File: src/rtl/reg_file_param.sv
// rtl/reg_file_param.sv - parametrised register file with bypass, busy scoreboard and re-init sweep
module reg_file_param #(
  parameter int DATA_W   = 4,
  parameter int ADDR_W   = 4,
  parameter int BYPASS   = 1,
  parameter int ZERO_REG = 1
) (
  input  logic              clk,
  input  logic              rst,
  input  logic              reg_write_en,
  input  logic [ADDR_W-1:0] reg_write_dest,
  input  logic [DATA_W-1:0] reg_write_data,
  input  logic [ADDR_W-1:0] reg_read_addr_1,
  output logic [DATA_W-1:0] reg_read_data_1,
  input  logic [ADDR_W-1:0] reg_read_addr_2,
  output logic [DATA_W-1:0] reg_read_data_2,
  input  logic              rsv_en,
  input  logic [ADDR_W-1:0] rsv_addr,
  output logic              reg_busy_1,
  output logic              reg_busy_2,
  input  logic              init_req,
  output logic              init_busy
);

  localparam int DEPTH = 1 << ADDR_W;

  typedef enum logic {IDLE, SWEEP} state_e;

  logic [DATA_W-1:0] mem_q [DEPTH];
  logic [DATA_W-1:0] mem_d [DEPTH];
  logic [DEPTH-1:0]  busy_q, busy_d;
  state_e            state_q, state_d;
  logic [ADDR_W-1:0] idx_q, idx_d;
  logic              init_busy_q, init_busy_d;

  function automatic logic is_zero(input logic [ADDR_W-1:0] a);
    return (ZERO_REG != 0) && (a == '0);
  endfunction

  logic wr_fire, wr_ok, rsv_ok, hit_1, hit_2;

  assign wr_fire = reg_write_en & ~init_busy_q;
  assign wr_ok   = wr_fire & ~is_zero(reg_write_dest);
  assign rsv_ok  = rsv_en & ~init_busy_q & ~is_zero(rsv_addr);

  // Forwarding only applies to writes that will actually land this edge.
  assign hit_1 = (BYPASS != 0) && wr_fire && (reg_write_dest == reg_read_addr_1);
  assign hit_2 = (BYPASS != 0) && wr_fire && (reg_write_dest == reg_read_addr_2);

  assign reg_read_data_1 = is_zero(reg_read_addr_1) ? '0 :
                           hit_1 ? reg_write_data : mem_q[reg_read_addr_1];
  assign reg_read_data_2 = is_zero(reg_read_addr_2) ? '0 :
                           hit_2 ? reg_write_data : mem_q[reg_read_addr_2];
  assign reg_busy_1 = ~is_zero(reg_read_addr_1) & busy_q[reg_read_addr_1] & ~hit_1;
  assign reg_busy_2 = ~is_zero(reg_read_addr_2) & busy_q[reg_read_addr_2] & ~hit_2;
  assign init_busy  = init_busy_q;

  always_comb begin
    mem_d       = mem_q;
    busy_d      = busy_q;
    state_d     = state_q;
    idx_d       = idx_q;
    init_busy_d = init_busy_q;
    case (state_q)
      IDLE: begin
        if (wr_ok) begin
          mem_d[reg_write_dest]  = reg_write_data;
          busy_d[reg_write_dest] = 1'b0;
        end
        // Reserve is applied after the write so a new producer wins on the same address.
        if (rsv_ok) busy_d[rsv_addr] = 1'b1;
        if (init_req) begin
          state_d     = SWEEP;
          idx_d       = '0;
          init_busy_d = 1'b1;
        end
      end
      SWEEP: begin
        mem_d[idx_q]  = DATA_W'(idx_q);
        busy_d[idx_q] = 1'b0;
        idx_d         = idx_q + ADDR_W'(1);
        if (&idx_q) begin
          state_d     = IDLE;
          init_busy_d = 1'b0;
        end
      end
      default: state_d = IDLE;
    endcase
  end

  always_ff @(posedge clk or posedge rst) begin
    if (rst) begin
      for (int i = 0; i < DEPTH; i++) mem_q[i] <= DATA_W'(i);
      busy_q      <= '0;
      state_q     <= IDLE;
      idx_q       <= '0;
      init_busy_q <= 1'b0;
    end else begin
      mem_q       <= mem_d;
      busy_q      <= busy_d;
      state_q     <= state_d;
      idx_q       <= idx_d;
      init_busy_q <= init_busy_d;
    end
  end

endmodule

File: config.mk
export PLATFORM = ihp-sg13g2
export DESIGN_NAME = reg_file_param
export DESIGN_NICKNAME = d
export VERILOG_FILES = /design/src/rtl/reg_file_param.sv
export SDC_FILE = /design/constraint.sdc
export NUM_CORES = 1
export LEC_CHECK = 0
export BUFFER_PORTS_ARGS = -buffer_cell sg13g2_buf_2
export CAP_MARGIN = 20
export CORE_MARGIN = 25
export CORE_UTILIZATION = 67
export DETAILED_ROUTE_END_ITERATION = 16
export PLACE_DENSITY = 0.95
export SLEW_MARGIN = 10
export SYNTH_ARGS = -nofsm -noshare
export SYNTH_HDL_FRONTEND = slang
export SYNTH_SLANG_ARGS = --single-unit
File: constraint.sdc
create_clock -name clk -period 5 [get_ports clk]
set_input_delay 0.5 -clock clk [delete_from_list [all_inputs] [get_ports clk]]
set_output_delay 0.5 -clock clk [all_outputs]
set_load 0.1 [all_outputs]
File: ihp-sg13g2_excerpts/config.mk
# Some lines of ihp-sg13g2/config.mk
# The design's config.mk overrides what is set with ?=.
export DONT_USE_CELLS += \
sg13g2_lgcp_1 \
sg13g2_sighold \
sg13g2_slgcp_1 \
sg13g2_dfrbp_2
export MIN_ROUTING_LAYER    ?= Metal2
export MAX_ROUTING_LAYER    ?= Metal5
File: ihp-sg13g2_excerpts/tech.lef
# Some lines of ihp-sg13g2/lef/sg13g2_tech.lef
LAYER Metal2
  TYPE ROUTING ;
  DIRECTION VERTICAL ;
  PITCH 0.48 ;
  WIDTH 0.20 ;
END Metal2
LAYER Metal3
  TYPE ROUTING ;
  DIRECTION HORIZONTAL ;
  PITCH 0.42 ;
  WIDTH 0.20 ;
END Metal3
LAYER Metal4
  TYPE ROUTING ;
  DIRECTION VERTICAL ;
  PITCH 0.48 ;
  WIDTH 0.20 ;
END Metal4
LAYER Metal5
  TYPE ROUTING ;
  DIRECTION HORIZONTAL ;
  PITCH 0.42 ;
  WIDTH 0.20 ;
END Metal5
# Some lines of ihp-sg13g2/lef/sg13g2_stdcell.lef
SITE CoreSite
  CLASS CORE ;
  SIZE 0.48 BY 3.78 ;
END CoreSite
File: ihp-sg13g2_excerpts/setRC.tcl
# Some lines of ihp-sg13g2/setRC.tcl
# Resistance in kohm and capacitance in pF, per um of wire. Final timing uses extracted values instead.
set_layer_rc -layer Metal2 -resistance 2.53519E-03 -capacitance 1.69121E-04
set_layer_rc -layer Metal3 -resistance 1.54329E-03 -capacitance 1.82832E-04
set_layer_rc -layer Metal4 -resistance 6.31424E-04 -capacitance 1.66454E-04
set_layer_rc -layer Metal5 -resistance 6.84051E-04 -capacitance 8.57431E-05
set_wire_rc -signal -resistance 2.07259E-03 -capacitance 1.73072E-04
set_wire_rc -clock -resistance 2.48603E-03 -capacitance 1.44812E-04
File: ihp-sg13g2_excerpts/cells.lib
/* Excerpt of the cell library that the flow read, with its values unchanged. Cells: for some kinds
   of gate, the type with the most instances after synthesis (run 1). It also covers part of the
   worst setup path after layout (run 1). Some of that path's arcs have their delay table, with only
   the index points near the path's slews and loads. Of an arc's conditions, only those that set its
   delay on the path are kept. Everything else is left out. */
/* ihp-sg13g2/lib/sg13g2_stdcell_typ_1p20V_25C.lib */
library (sg13g2_stdcell_typ_1p20V_25C) {
  delay_model : table_lookup;
  capacitive_load_unit (1,pf);
  leakage_power_unit : "1pW";
  time_unit : "1ns";
  voltage_unit : "1V";
  input_threshold_pct_fall : 50;
  input_threshold_pct_rise : 50;
  nom_temperature : 25;
  nom_voltage : 1.2;
  output_threshold_pct_fall : 50;
  output_threshold_pct_rise : 50;
  slew_lower_threshold_pct_fall : 20;
  slew_lower_threshold_pct_rise : 20;
  slew_upper_threshold_pct_fall : 80;
  slew_upper_threshold_pct_rise : 80;
  operating_conditions (sg13g2_stdcell_typ_1p20V_25C) {
    process : 1;
    temperature : 25;
    voltage : 1.2;
  }
  lu_table_template (TIMING_DELAY_7x7ds1) {
    variable_1 : input_net_transition;
    variable_2 : total_output_net_capacitance;
  }
  cell (sg13g2_buf_1) {
    area : 7.2576;
    pin (X) {
      direction : "output";
      function : "A";
      max_capacitance : 0.3;
      timing () {
        related_pin : "A";
        timing_sense : positive_unate;
        timing_type : combinational;
        cell_rise (TIMING_DELAY_7x7ds1) {
          index_1 ("0.0186, 0.0966, 0.174, 0.3294");
          index_2 ("0.0234, 0.039, 0.0648, 0.108");
          values ( \
            "0.115315, 0.158891, 0.230819, 0.350969", \
            "0.149228, 0.192875, 0.26469, 0.385024", \
            "0.170779, 0.214343, 0.286279, 0.406452", \
            "0.202704, 0.246186, 0.317797, 0.437829" \
          );
        }
      }
    }
    pin (A) {
      direction : "input";
      capacitance : 0.00226339;
      rise_capacitance : 0.00229273;
      fall_capacitance : 0.00223405;
    }
  }
  cell (sg13g2_buf_2) {
    area : 9.072;
    pin (X) {
      direction : "output";
      function : "A";
      max_capacitance : 0.6;
      timing () {
        related_pin : "A";
        timing_sense : positive_unate;
        timing_type : combinational;
        cell_rise (TIMING_DELAY_7x7ds1) {
          index_1 ("0.0186, 0.0966");
          index_2 ("0.001, 0.0468, 0.078, 0.1296, 0.216");
          values ( \
            "0.0560683, 0.126202, 0.169967, 0.241918, 0.362315", \
            "0.0935084, 0.164723, 0.20844, 0.280341, 0.400506" \
          );
        }
      }
    }
    pin (A) {
      direction : "input";
      capacitance : 0.00261926;
      rise_capacitance : 0.002663;
      fall_capacitance : 0.00257552;
    }
  }
  cell (sg13g2_dfrbpq_1) {
    area : 48.9888;
    cell_leakage_power : 510.516;
    pin (Q) {
      direction : "output";
      function : "IQ";
      max_capacitance : 0.3;
    }
    pin (CLK) {
      direction : "input";
      capacitance : 0.00276968;
      rise_capacitance : 0.00296935;
      fall_capacitance : 0.00253673;
    }
    pin (D) {
      direction : "input";
      capacitance : 0.00141962;
      rise_capacitance : 0.00140953;
      fall_capacitance : 0.00142972;
    }
    pin (RESET_B) {
      direction : "input";
      capacitance : 0.00508666;
      rise_capacitance : 0.00509659;
      fall_capacitance : 0.00507838;
    }
    ff (IQ,IQN) {
      clear : "RESET_B'";
      clocked_on : "CLK";
      next_state : "D";
    }
  }
  cell (sg13g2_inv_1) {
    area : 5.4432;
    pin (Y) {
      direction : "output";
      function : "!(A)";
      max_capacitance : 0.3;
      timing () {
        related_pin : "A";
        timing_sense : negative_unate;
        timing_type : combinational;
        cell_rise (TIMING_DELAY_7x7ds1) {
          index_1 ("0.0186, 0.0966");
          index_2 ("0.001, 0.0234");
          values ( \
            "0.0205647, 0.0848969", \
            "0.0398334, 0.127379" \
          );
        }
      }
    }
    pin (A) {
      direction : "input";
      capacitance : 0.00286745;
      rise_capacitance : 0.0029192;
      fall_capacitance : 0.00281571;
    }
  }
  cell (sg13g2_mux4_1) {
    area : 38.1024;
    cell_leakage_power : 464.975;
    pin (X) {
      direction : "output";
      function : "(A0*(!S0*!S1))+(A1*(S0*!S1))+(A2*(!S0*S1))+(A3*(S0*S1))";
      max_capacitance : 0.3;
      timing () {
        related_pin : "A3";
        timing_sense : positive_unate;
        timing_type : combinational;
        cell_rise (TIMING_DELAY_7x7ds1) {
          index_1 ("0.0186, 0.0966");
          index_2 ("0.001, 0.0234");
          values ( \
            "0.138426, 0.21883", \
            "0.174003, 0.254582" \
          );
        }
      }
      timing () {
        related_pin : "S0";
        timing_sense : negative_unate;
        timing_type : combinational;
        when : "(A2 * !A3 * S1)";
        cell_fall (TIMING_DELAY_7x7ds1) {
          index_1 ("0.174, 0.3294");
          index_2 ("0.001, 0.0234");
          values ( \
            "0.259685, 0.3404", \
            "0.296848, 0.377372" \
          );
        }
      }
    }
    pin (A0) {
      direction : "input";
      capacitance : 0.0027824;
      rise_capacitance : 0.00282588;
      fall_capacitance : 0.00273892;
    }
    pin (A1) {
      direction : "input";
      capacitance : 0.00275974;
      rise_capacitance : 0.00280055;
      fall_capacitance : 0.00271894;
    }
    pin (A2) {
      direction : "input";
      capacitance : 0.00278105;
      rise_capacitance : 0.0028228;
      fall_capacitance : 0.0027393;
    }
    pin (A3) {
      direction : "input";
      capacitance : 0.00284281;
      rise_capacitance : 0.00288339;
      fall_capacitance : 0.00280222;
    }
    pin (S0) {
      direction : "input";
      capacitance : 0.00824878;
      rise_capacitance : 0.00983066;
      fall_capacitance : 0.0066669;
    }
    pin (S1) {
      direction : "input";
      capacitance : 0.00501805;
      rise_capacitance : 0.0050733;
      fall_capacitance : 0.0049628;
    }
  }
  cell (sg13g2_nand2_1) {
    area : 7.2576;
    cell_leakage_power : 81.2456;
    pin (Y) {
      direction : "output";
      function : "!(A*B)";
      max_capacitance : 0.3;
    }
    pin (A) {
      direction : "input";
      capacitance : 0.00288593;
      rise_capacitance : 0.00292764;
      fall_capacitance : 0.00284422;
    }
    pin (B) {
      direction : "input";
      capacitance : 0.00297812;
      rise_capacitance : 0.00309603;
      fall_capacitance : 0.0028602;
    }
  }
  cell (sg13g2_nor2_1) {
    area : 7.2576;
    cell_leakage_power : 82.9235;
    pin (Y) {
      direction : "output";
      function : "!(A+B)";
      max_capacitance : 0.3;
      timing () {
        related_pin : "B";
        timing_sense : negative_unate;
        timing_type : combinational;
        cell_fall (TIMING_DELAY_7x7ds1) {
          index_1 ("0.0186, 0.0966");
          index_2 ("0.001, 0.0234");
          values ( \
            "0.0219387, 0.0737406", \
            "0.0431965, 0.119781" \
          );
        }
      }
    }
    pin (A) {
      direction : "input";
      capacitance : 0.00304068;
      rise_capacitance : 0.00301218;
      fall_capacitance : 0.00306918;
    }
    pin (B) {
      direction : "input";
      capacitance : 0.00291906;
      rise_capacitance : 0.00299277;
      fall_capacitance : 0.00284534;
    }
  }
  cell (sg13g2_nor2b_1) {
    area : 9.072;
    pin (Y) {
      direction : "output";
      function : "!(A+!B_N)";
      max_capacitance : 0.3;
      timing () {
        related_pin : "A";
        timing_sense : negative_unate;
        timing_type : combinational;
        cell_rise (TIMING_DELAY_7x7ds1) {
          index_1 ("0.0186, 0.0966");
          index_2 ("0.001, 0.0234");
          values ( \
            "0.035322, 0.168088", \
            "0.0582541, 0.20336" \
          );
        }
      }
    }
    pin (A) {
      direction : "input";
      capacitance : 0.00292348;
      rise_capacitance : 0.00299738;
      fall_capacitance : 0.00284958;
    }
    pin (B_N) {
      direction : "input";
      capacitance : 0.00226593;
      rise_capacitance : 0.00229613;
      fall_capacitance : 0.00223574;
    }
  }
  cell (sg13g2_o21ai_1) {
    area : 9.072;
    cell_leakage_power : 126.64;
    pin (Y) {
      direction : "output";
      function : "!((A1+A2)*B1)";
      max_capacitance : 0.3;
    }
    pin (A1) {
      direction : "input";
      capacitance : 0.00337155;
      rise_capacitance : 0.00346418;
      fall_capacitance : 0.00327892;
    }
    pin (A2) {
      direction : "input";
      capacitance : 0.0033406;
      rise_capacitance : 0.00352754;
      fall_capacitance : 0.00315366;
    }
    pin (B1) {
      direction : "input";
      capacitance : 0.00320963;
      rise_capacitance : 0.00329962;
      fall_capacitance : 0.00311964;
    }
  }
}
=== The excerpt's cells in the synthesized netlist (run 1) ===
{| class="wikitable"
|+ Cells by type
! library cell !! number !! area of all instances (um2)
|-
| dfrbpq_1 || 86 || 4213.0
|-
| nand2_1 || 55 || 399.2
|-
| o21ai_1 || 50 || 453.6
|-
| mux4_1 || 42 || 1600.3
|-
| nor2_1 || 39 || 283.0
|-
| inv_1 || 38 || 206.8
|-
| buf_1 || 21 || 152.4
|-
| buf_2 || 17 || 154.2
|-
| nor2b_1 || 15 || 136.1
|-
| other types (30) || 240 || 2958.9
|-
| total || 603 || 10557.6
|}

=== Cell delays on the worst setup path of the routed design (run 1) ===
Extracted parasitics: loads include the wires, and delays are computed at the effective capacitance, not at the whole load.

* Kind: input -> output
* Arrival at the input port: 0.5000 ns

{| class="wikitable"
|+ Arcs
! library cell !! timing arc !! edge in and out !! wire delay to the input (ns) !! input slew (ns) !! load (pF) !! arc delay (ns) !! output arrival (ns)
|-
| buf_2 || A -> X || rise -> rise || 0.0001 || 0.0001 || 0.0105 || 0.0617 || 0.5618
|-
| buf_1 || A -> X || rise -> rise || 0.0001 || 0.0316 || 0.0601 || 0.2227 || 0.7845
|-
| buf_1 || A -> X || rise -> rise || 0.0016 || 0.2490 || 0.0674 || 0.3080 || 1.0942
|-
| buf_1 || A -> X || rise -> rise || 0.0008 || 0.2782 || 0.0784 || 0.3442 || 1.4392
|-
| mux4_1 || S0 -> X || rise -> fall || 0.0008 || 0.3229 || 0.0066 || 0.3153 || 1.7553
|-
| inv_1 || A -> Y || fall -> rise || 0.0001 || 0.0531 || 0.0040 || 0.0392 || 1.7946
|-
| mux4_1 || A3 -> X || rise -> rise || 0.0000 || 0.0307 || 0.0045 || 0.1566 || 1.9512
|-
| nor2_1 || B -> Y || rise -> fall || 0.0000 || 0.0443 || 0.0050 || 0.0398 || 1.9910
|-
| nor2b_1 || A -> Y || fall -> rise || 0.0000 || 0.0713 || 0.0036 || 0.0669 || 2.0580
|-
| buf_2 || A -> X || rise -> rise || 0.0000 || 0.0569 || 0.1030 || 0.2224 || 2.2805
|}

* Data arrival time: 2.2822 ns
* Data required time: 4.5000 ns
* Path slack: 2.2178 ns

==> results by group, run 1 <==
Place
  – DP HPWL: roughly 20 mm
  – Dpl cells: 634
  – DP Worst Slack: 2.265 ns
  – Global placer's final weighted congestion: ~0.56
  – Port Buffer Count: 35

Pwr
  – LEAKAGE: 0.3311 uW
  – Clock share of power: 0.207
  – Switching pwr: about 600 uW
  – Reg power frac: 0.535
  – Switching Share: 0.2840
  – Peak VDD IR: roughly 0.0024 V
  – Comb pwr share: 0.258
  – Pwr dens: between 150 and 200 nW/um^2
  – Int Pwr: between 1500 and 2000 uW

Logic synthesis
  – Post-Synthesis Cells: 603
  – Ys Warns: 1
  – Post-synthesis area per instance: 17.51 um^2
  – FF+latch count, synth: 86
  – Syn Nets: roughly 630
  – Synth unique cells: 39
  – Post-Synthesis Cell Area: 10560 um^2
  – Synth Flop Type: dfrbpq_1
  – Share of the yosys chip area belonging to registers: 0.3991

Route
  – WL/cell: between 30 and 40 um
  – Total Wirelength: 24.87 mm
  – Vias per cell: 8.030
  – DRC: 0
  – Starting DRT DRC Count: 556
  – Drt first pass iters: 4
  – Routed vias: roughly 5300
  – DRT antenna net count: 0

STA
  – Least-Margin Pin Slew: approximately 0.66 ns
  – Fmax: 359.4 MHz
  – Fin crit share: 0.5565
  – Max_slew headroom: 0.7365
  – Final Hold Vio Count: 0
  – Pins Over Slew Limit: 0
  – Post-route setup slack: around 2.2 ns
  – Pins over their fanout limit: 1
  – RSZ-0062 raised after global routing: false
  – Setup_tns: 0 ns
  – Final min period: 2.782 ns
  – Clock skew: 0.004631 ns
  – Final setup vio count: 0

Worst setup path
  – Data arrival time of the critical path: approximately 2.3 ns
  – FF-to-FF path depth: 5
  – CP max-delay cell: buf_1
  – R2R Setup Slk: between 3 and 4 ns
  – Crit path top cell by count: buf_1
  – Capturing point of the worst reg2reg path: mem_q[7]$_DFFE_PP1P_
  – Startpoint types: input pin
  – CP max FO: 8
  – R2r startpoint: state_q$_DFF_PP0_
  – WS Path Type: in2out
  – Worst path max stage delay: 0.34 ns
  – Worst setup EP type: output pin
  – Critical path, cell by cell: buf_2 > buf_1 > buf_1 > buf_1 > mux4_1 > inv_1 > mux4_1 > nor2_1 > nor2b_1 > buf_2
  – Critical path data required time: 4.50 ns

Hold path
  – Hold WC Path Type: reg2reg
  – Hold worst-path end: mem_q[0]$_DFFE_PP1P_
  – Worst hold path depth: 2
  – Hold path start: mem_q[0]$_DFFE_PP1P_

Clock tree
  – Clock Latency Late Sink: ~0.34 ns
  – Clock Tree Root: buf_4
  – Post-CTS sizing: 0
  – TritonCTS buffer count: 17
  – Post-CTS setup buffers: 0
  – CTS tree: built
  – Cts hold-fix bufs: 0
  – H-tree level count: 4
  – Maximum clock insertion buffer count: 2
  – Reg clk slew, reported paths: 0.04 ns
  – Clock sinks: 86

Die
  – Taps Inserted: 0
  – Die H: 175.5 um
  – Num ports: 36
  – Initial Utilization: 0.6994
  – Core Area: 15100 um^2
  – Die W: 175.5 um
  – FP Rows: 32
  – Die area: 30810 um^2

Final layout
  – Antenna Cells: 0
  – Nets: 678
  – Commonest cells after routing, fill and taps aside: 86 x dfrbpq_1, 55 x nand2_1, 52 x buf_1, 50 x o21ai_1, 48 x inv_1
  – Non-filler instance count after layout: about 660
  – Synth-to-Final Area Change: 4.708%
  – Most common cell after layout, fill and taps aside: dfrbpq_1
  – Share of cells above drive strength 1: 0.1135

Job
  – MaxCap Viol Count: 0

Global routing
  – Vias in the first global route: 5087
  – Grt ovf: 0
  – Initial antenna violation count: 0
  – Total track usage: 0.1096
  – Largest net degree at the start of global routing: 17
  – First-pass GRT wire length: 37.77 mm

Run status
  – Status: complete, but fails checks
  – Failing checks: fanout limit
## Yosys cell counts (14+ instances only)
library cell,n,area (um^2)
mux2_1,25,453.6
inv_1,38,206.8
buf_1,21,152.4
mux4_1,42,1600
nor2_1,39,283.0
nand2_1,55,399.2
and2_1,25,226.8
nor3_1,14,127.0
nand3_1,25,226.8
o21ai_1,50,453.6
nand2b_1,16,145.2
a21oi_1,28,254.0
dfrbpq_1,86,4213
nor2b_1,15,136.1
buf_2,17,154.2
## worst max-delay path: cells and delay by family
family | cells | cell delay, ns
simple gates | 2 | 0.11
buf+inv | 6 | 1.19
mux | 2 | 0.48
## area by class of cell
cell class	count	area [um^2]
Clock buffer	17	391.9
Clock inverter	10	54.43
Fill cell	597	4041
Inverter	40	221.4
Multi-Input combinational cell	421	5479
Sequential cell	86	4213
Timing Repair Buffer	87	694.9
## state kept, by name (all words and copies together) (netlist names)
name	cells
state_q	1
busy_q	16
init_busy	1
mem_q	64
idx_q	4
## how the worst max path moves through the flow
stage / from / to / slack, ns / cells past startpoint
2_1_floorplan: reg_read_addr_1[0] / reg_busy_1 / 2.51 / 6
3_3_place_gp: reg_read_addr_2[0] / reg_read_data_2[3] / 2.33 / 10
3_5_place_dp: reg_read_addr_2[0] / reg_read_data_2[2] / 2.27 / 9
4_1_cts: reg_read_addr_1[0] / reg_read_data_1[3] / 2.24 / 10
5_1_grt: reg_read_addr_1[0] / reg_read_data_1[3] / 2.14 / 10
6_report: reg_read_addr_1[0] / reg_read_data_1[3] / 2.22 / 10
## power by group through the flow
| stage | Combinational [uW] | Sequential [uW] | Clock [uW] |
|---|---|---|---|
| floorplan | 426 | 1120 | 0 |
| global placement | 495 | 1130 | 0 |
| detailed placement | 521 | 1140 | 0 |
| CTS | 531 | 1130 | 436 |
| global route | 579 | 1140 | 466 |
| finish | 544 | 1130 | 436 |
## cell families after synthesis
group | synth area share
XOR/XNOR | 0.01375
AO/OA/AOI/OAI | 0.09723
multiplexers | 0.1945
flip-flops | 0.3991
AND/OR/NAND/NOR | 0.2134
buffers and inverters | 0.08198
## per-stage QoR
| step | area, um^2 | total power (uW) | util | hold slack (ns) |
|---|---|---|---|---|
| global placement | 10610 | 1625 | 0.7028 | 0.2718 |
| detailed placement | 10610 | 1657 | 0.7028 | 0.2830 |
| global route | 11060 | 2180 | 0.7323 | 0.3072 |
| CTS | 11060 | 2093 | 0.7323 | 0.2947 |
| finish | 11060 | 2110 | 0.7323 | 0.2916 |
| floorplan | 10560 | 1548 | - | 0.2625 |
## layer usage
| layer | track usage | routed length [um] | vias up |
|---|---|---|---|
| Metal2 | 0.2674 | 11060 | 2505 |
| Metal3 | 0.1651 | 10730 | 436 |
| Metal1 | - | - | 2351 |
| Metal4 | 0.01848 | 2972 | 16 |
| Metal5 | 0.0007973 | 102 | - |
No activity file was read; power rests on OpenSTA's default activity.
==> run 2: changes to the inputs <==
- CORE_UTILIZATION: 67 -> 62
- PLACE_DENSITY: 0.95 -> 0.9
- clock period: 5 -> 2.7 ns (I/O delays scaled with it)
==> run 2 against run 1 <==
Net effect: the flow still finishes with violations (fanout limit); clock power increased by 82%; first-iteration DRC count decreased by 4.3%; hold slack worse by 0.15 ns; cell count unchanged; critical endpoint is now reg_read_data_2[0]; via count decreased by 1.9%; flip-flop and latch count unchanged; largest cell class unchanged; clock skew decreased by 0.00083 ns; critical path depth fell by 4.
==> results by group, run 2 (synthesis gave the netlist of run 1 again) <==
Global routing
  – Total track usage: 0.09965
  – First-pass GRT wire length: ~37 mm
  – Initial antenna violation count: 0
  – Vias in the first global route: 4887
  – Largest net degree at the start of global routing: 17
  – Grt ovf: 0

Route
  – Vias per cell: 7.874
  – WL/cell: 36.58 um
  – DRC: 0
  – Drt first pass iters: 5
  – Total Wirelength: 24.18 mm
  – Routed vias: 5205
  – DRT antenna net count: 0
  – Starting DRT DRC Count: 532

Pwr
  – Peak VDD IR: 0.006567 V
  – Post-layout power: slightly below 4000 uW
  – Pwr dens: 350.0 nW/um^2
  – LEAKAGE: 0.4193 uW

Run status
  – Status: complete, but fails checks
  – Failing checks: fanout limit

Place
  – DP HPWL: 19.14 mm
  – Port Buffer Count: 35
  – Global placer's final weighted congestion: 0.5416

STA
  – Least-Margin Pin Slew: 0.5404 ns
  – Pins Over Slew Limit: 0
  – Max_slew headroom: 0.7845
  – Final setup vio count: 0
  – Final Hold Vio Count: 0
  – Pins over their fanout limit: 1
  – Setup_tns: 0 ns
  – Fmax: about 500 MHz
  – RSZ-0062 raised after global routing: false
  – Clock skew: 0.003801 ns
  – Fin crit share: 0.7423
  – Final min period: 2.004 ns

Final layout
  – Max FFs per register: 64
  – Largest regs: mem_q x64, busy_q x16, idx_q x4
  – Synth-to-Final Area Change: 4.708%
  – Most common cell after layout, fill and taps aside: dfrbpq_1
  – Antenna Cells: 0
  – Utilization after layout: 0.6637
  – Commonest cells after routing, fill and taps aside: 86 x dfrbpq_1, 55 x nand2_1, 52 x buf_1, 50 x o21ai_1, 48 x inv_1
  – Nets: 678
  – Top reg by flops: mem_q
  – Share of cells above drive strength 1: 0.1135

Clock tree
  – Cts hold-fix bufs: 0
  – CTS tree: built
  – H-tree level count: 4
  – Clock Tree Root: buf_4
  – Post-CTS sizing: 0
  – Clock Latency Late Sink: 0.34 ns
  – TritonCTS buffer count: 17
  – Post-CTS setup buffers: 0
  – Clock sinks: 86
  – Reg clk slew, reported paths: 0.04 ns
  – Maximum clock insertion buffer count: 2

Die
  – Die H: 180.5 um
  – FP Rows: 34
  – Taps Inserted: 0
  – Initial Utilization: 0.6339
  – Core Area: 16660 um^2
  – Die W: 180.5 um
  – Num ports: 36
  – Die area: 32580 um^2

Worst setup path
  – Startpoint types: flop
  – Crit path max-delay family: simple AND/OR/NAND/NOR gates
  – CP max-delay cell: nor3_1
  – Critical path data required time: 2.43 ns
  – WS Path Type: reg2out
  – Worst path max stage delay: 0.36 ns
  – CP max FO: 7
  – CP Buf/Inv Count: 2
  – Data arrival time of the critical path: 1.73 ns
  – Worst setup EP type: output pin
  – Critical path, cell by cell: nand2b_1 > nor3_1 > buf_1 > nand3b_1 > nand3_1 > buf_2

Hold path
  – Hold WC Path Type: in2reg

Job
  – MaxCap Viol Count: 0
-- run 2: cell type report --
type / count / area [um^2]
sequential: 86 / 4213
fill: 754 / 5601
inverter: 40 / 221.4
clock buffer: 17 / 391.9
multi-input combinational: 421 / 5479
clock inverter: 10 / 54.43
timing repair buffer: 87 / 694.9
-- run 2: worst paths after layout --
| kind | to | start | cells after the start | slack [ns] |
|---|---|---|---|---|
| worst max-delay path | reg_read_data_2[0] | init_busy$_DFFE_PP0P_ | 6 | 0.70 |
| worst min-delay path | state_q$_DFF_PP0_ | init_req | 3 | 0.14 |
| worst max register to register | busy_q[10]$_DFF_PP0_ | state_q$_DFF_PP0_ | 5 | 1.18 |
| worst min register to register | mem_q[2]$_DFFE_PP1P_ | mem_q[2]$_DFFE_PP1P_ | 2 | 0.30 |
| max in group asynchronous | mem_q[25]$_DFFE_PP0P_ | rst | 5 | 1.71 |
| min in group asynchronous | mem_q[54]$_DFFE_PP0P_ | rst | 3 | 0.41 |
-- run 2: worst min-delay path, stage by stage --
cell and delay [ns]:
buf_2 0.06, nor2_1 0.04, nor2_1 0.05
-- run 2: report_power, final --
group          switching, uW  internal, uW
Sequential               114          1980
Clock                    336           459
Combinational            621           362
Total                   1070          2800
-- run 2: per-layer routing --
layer   vias to the layer above  wire length [um]  part of all wire  GRT usage
Metal1                     2361                 -                 -          -
Metal2                     2469             11450              0.47     0.2543
Metal3                      360             10440              0.43     0.1472
Metal4                       15              2211             0.091    0.01040
Metal5                        -                79            0.0033          0
-- run 2: metrics by stage --
stage                     instances  area (um^2)  hold WS, ns  setup WS (ns)
after floorplan                 603        10560       0.2625         0.5651
after global placement          634        10610       0.2750         0.8204
after detailed placement        634        10610       0.2846         0.7476
after CTS                       661        11060       0.1270         0.6855
after global routing            661        11060       0.1268         0.5223
final                           661        11060       0.1397         0.6958
==> run 3: changes to the inputs <==
- CORE_UTILIZATION: 62 -> 56
- PLACE_DENSITY: 0.9 -> 0.86
- clock period: 2.7 -> 1.7 ns (I/O delays scaled with it)
==> run 3 against run 2 <==
Net effect: the flow still finishes with violations (fanout limit); flip-flop and latch count unchanged; non-clock buffer count increased by 14; hold slack got worse by 0.069 ns; design area increased by 5.2%; largest power group unchanged; worst setup slack got worse by 0.61 ns; highest routed layer unchanged; global-route usage decreased by 0.58 points.
==> results by group, run 3 (synthesis gave the netlist of run 1 again) <==
STA
  – Final setup vio count: 0
  – Least-Margin Pin Slew: 0.4876 ns
  – Setup_tns: 0 ns
  – Clock skew: between 0.003 and 0.004 ns
  – Fin crit share: 0.9505
  – Fmax: 618.8 MHz
  – Worst Hold Slack: 0.07047 ns
  – Pins Over Slew Limit: 0
  – Final Hold Vio Count: 0
  – Final min period: 1.616 ns
  – Pins over their fanout limit: 1
  – Max_slew headroom: 0.8055

Worst setup path
  – CP max FO: 8
  – Worst path max stage delay: approximately 0.19 ns
  – Capturing point of the worst reg2reg path: mem_q[29]$_DFFE_PP0P_
  – Startpoint types: flop
  – FF-to-FF path depth: 6
  – CP max-delay cell: dfrbpq_2
  – Critical path data required time: between 1.5 and 2 ns
  – WS Path Type: reg2out
  – Critical path, cell by cell: nand2b_2 > nor3_2 > buf_2 > buf_1 > nand3b_1 > nand3_1 > buf_16
  – Critical path origin: init_busy$_DFFE_PP0P_
  – R2R Setup Slk: 0.24 ns
  – R2r startpoint: state_q$_DFF_PP0_
  – Worst setup EP type: output pin
  – Critical Path Sink: reg_read_data_1[0]
  – Data arrival time of the critical path: 1.45 ns

Final layout
  – Nets: approximately 690
  – Commonest cells after routing, fill and taps aside: 85 x dfrbpq_1, 58 x buf_1, 55 x nand2_1, 50 x o21ai_1, 47 x inv_1
  – Max FFs per register: between 60 and 70
  – Share of cells above drive strength 1: 0.1382
  – Final instance area: 11620 um^2
  – Utilization after layout: 0.6423
  – Largest regs: mem_q x64, busy_q x16, idx_q x4
  – Antenna Cells: 0
  – Top reg by flops: mem_q
  – Most common cell after layout, fill and taps aside: dfrbpq_1
  – Synth-to-Final Area Change: 10.11%

Place
  – Post-Place Cell Area: 11060 um^2
  – DP HPWL: 19.46 mm
  – Global placer's final weighted congestion: 0.5515
  – Port Buffer Count: 35

Route
  – WL Metal4: around 1.7 mm
  – DRC: 0
  – Total Wirelength: 24.56 mm
  – WL/cell: 36.12 um
  – DRT antenna net count: 0
  – Top sig layer: Metal5
  – Routed vias: ~5000
  – WL Metal3: 10.84 mm
  – Vias per cell: 7.566
  – Starting DRT DRC Count: ~570
  – Drt first pass iters: 5
  – Routed Metal2 length: 11.85 mm

Clock tree
  – Maximum clock insertion buffer count: 2
  – H-tree level count: 4
  – Clock Latency Late Sink: around 0.34 ns
  – TritonCTS buffer count: 17
  – Clock Tree Root: buf_4
  – CTS tree: built
  – Reg clk slew, reported paths: ~0.03 ns
  – Clock sinks: 86

Global routing
  – Largest net degree at the start of global routing: 17
  – First-pass GRT wire length: about 38 mm
  – Grt ovf: 0
  – Vias in the first global route: ~5000
  – Initial antenna violation count: 0
  – Total track usage: 0.09384

Job
  – MaxCap Viol Count: 0

Die
  – Die area: 35090 um^2
  – Num ports: 36
  – Die H: about 190 um
  – Taps Inserted: 0
  – Die W: 187.3 um
  – Core Area: 18100 um^2
  – FP Rows: 35
  – Initial Utilization: 0.5834

Pwr
  – Pwr dens: 550.2 nW/um^2
  – Post-layout power: 6397 uW
  – LEAKAGE: 0.4819 uW
  – Peak VDD IR: 0.01913 V
  – Comb pwr share: 0.270
  – Switching Share: 0.2765
  – Clock share of power: 0.208
  – Switching pwr: 1769 uW
  – Reg power frac: 0.522
  – Int Pwr: 4628 uW

Hold path
  – Hold WC Path Type: in2reg

Run status
  – Failing checks: fanout limit
  – Status: complete, but fails checks
[run 3: changes by cell type in the layout (fill, tap and decap cells not counted), sizes merged]
cell,before,now
buf,104,122
dlygate4sd3,0,1
[run 3: worst min-delay path by stage]
stage / startpoint / endpoint / cells past startpoint
after floorplan: mem_q[0]$_DFFE_PP1P_ / mem_q[0]$_DFFE_PP1P_ / 2
after global placement: mem_q[2]$_DFFE_PP1P_ / mem_q[2]$_DFFE_PP1P_ / 2
after detailed placement: mem_q[60]$_DFFE_PP0P_ / mem_q[60]$_DFFE_PP0P_ / 1
after CTS: reg_write_data[3] / mem_q[19]$_DFFE_PP1P_ / 2
after global routing: init_req / state_q$_DFF_PP0_ / 3
final: init_req / state_q$_DFF_PP0_ / 3
[run 3: critical path: cells and delay by family, from the launching register on]
kind / cells / cell delay [ns]
buffers and inverters: 3 / 0.36
and+or+nand+nor: 4 / 0.55
DFF: 1 / 0.19
[run 3: cell type report]
| class | count | area, um^2 |
|---|---|---|
| inverters | 40 | 223.2 |
| multi-input cells | 421 | 5514 |
| fillers | 857 | 6474 |
| clock buffers | 22 | 428.2 |
| flip-flops and latches | 86 | 4215 |
| repair buffers | 101 | 1190 |
| clock inverters | 10 | 54.43 |
[run 3: routing by layer]
metal	track usage	up-vias
Metal1	-	2392
Metal2	0.2317	2453
Metal3	0.1478	283
Metal4	0.005326	17
Metal5	0	-
[run 3: stage by stage]
stage	setup slack (ns)	std cells
2_1_floorplan	-0.01140	603
3_3_place_gp	0.2464	641
3_5_place_dp	0.1647	641
4_1_cts	-0.03436	674
5_1_grt	-0.01232	680
6_report	0.08410	680
[run 3: power by group through the flow]
stage          Sequential [uW]  Clock (uW)  Combinational (uW)
2_1_floorplan             3300           0                1250
3_5_place_dp              3370           0                1650
4_1_cts                   3340        1320                1670
3_3_place_gp              3350           0                1600
6_report                  3340        1330                1730
5_1_grt                   3360        1420                1850
[run 3: timing repair]
| item | CTS | global route |
|---|---|---|
| setup buffers | 1 | 5 |
| gates resized for setup | 4 | 3 |
| hold buffers | 0 | 1 |
| pin swaps | 1 | 3 |
| endpoints found under the setup margin | 2 | 8 |
| endpoints found under the hold margin | 0 | 2 |
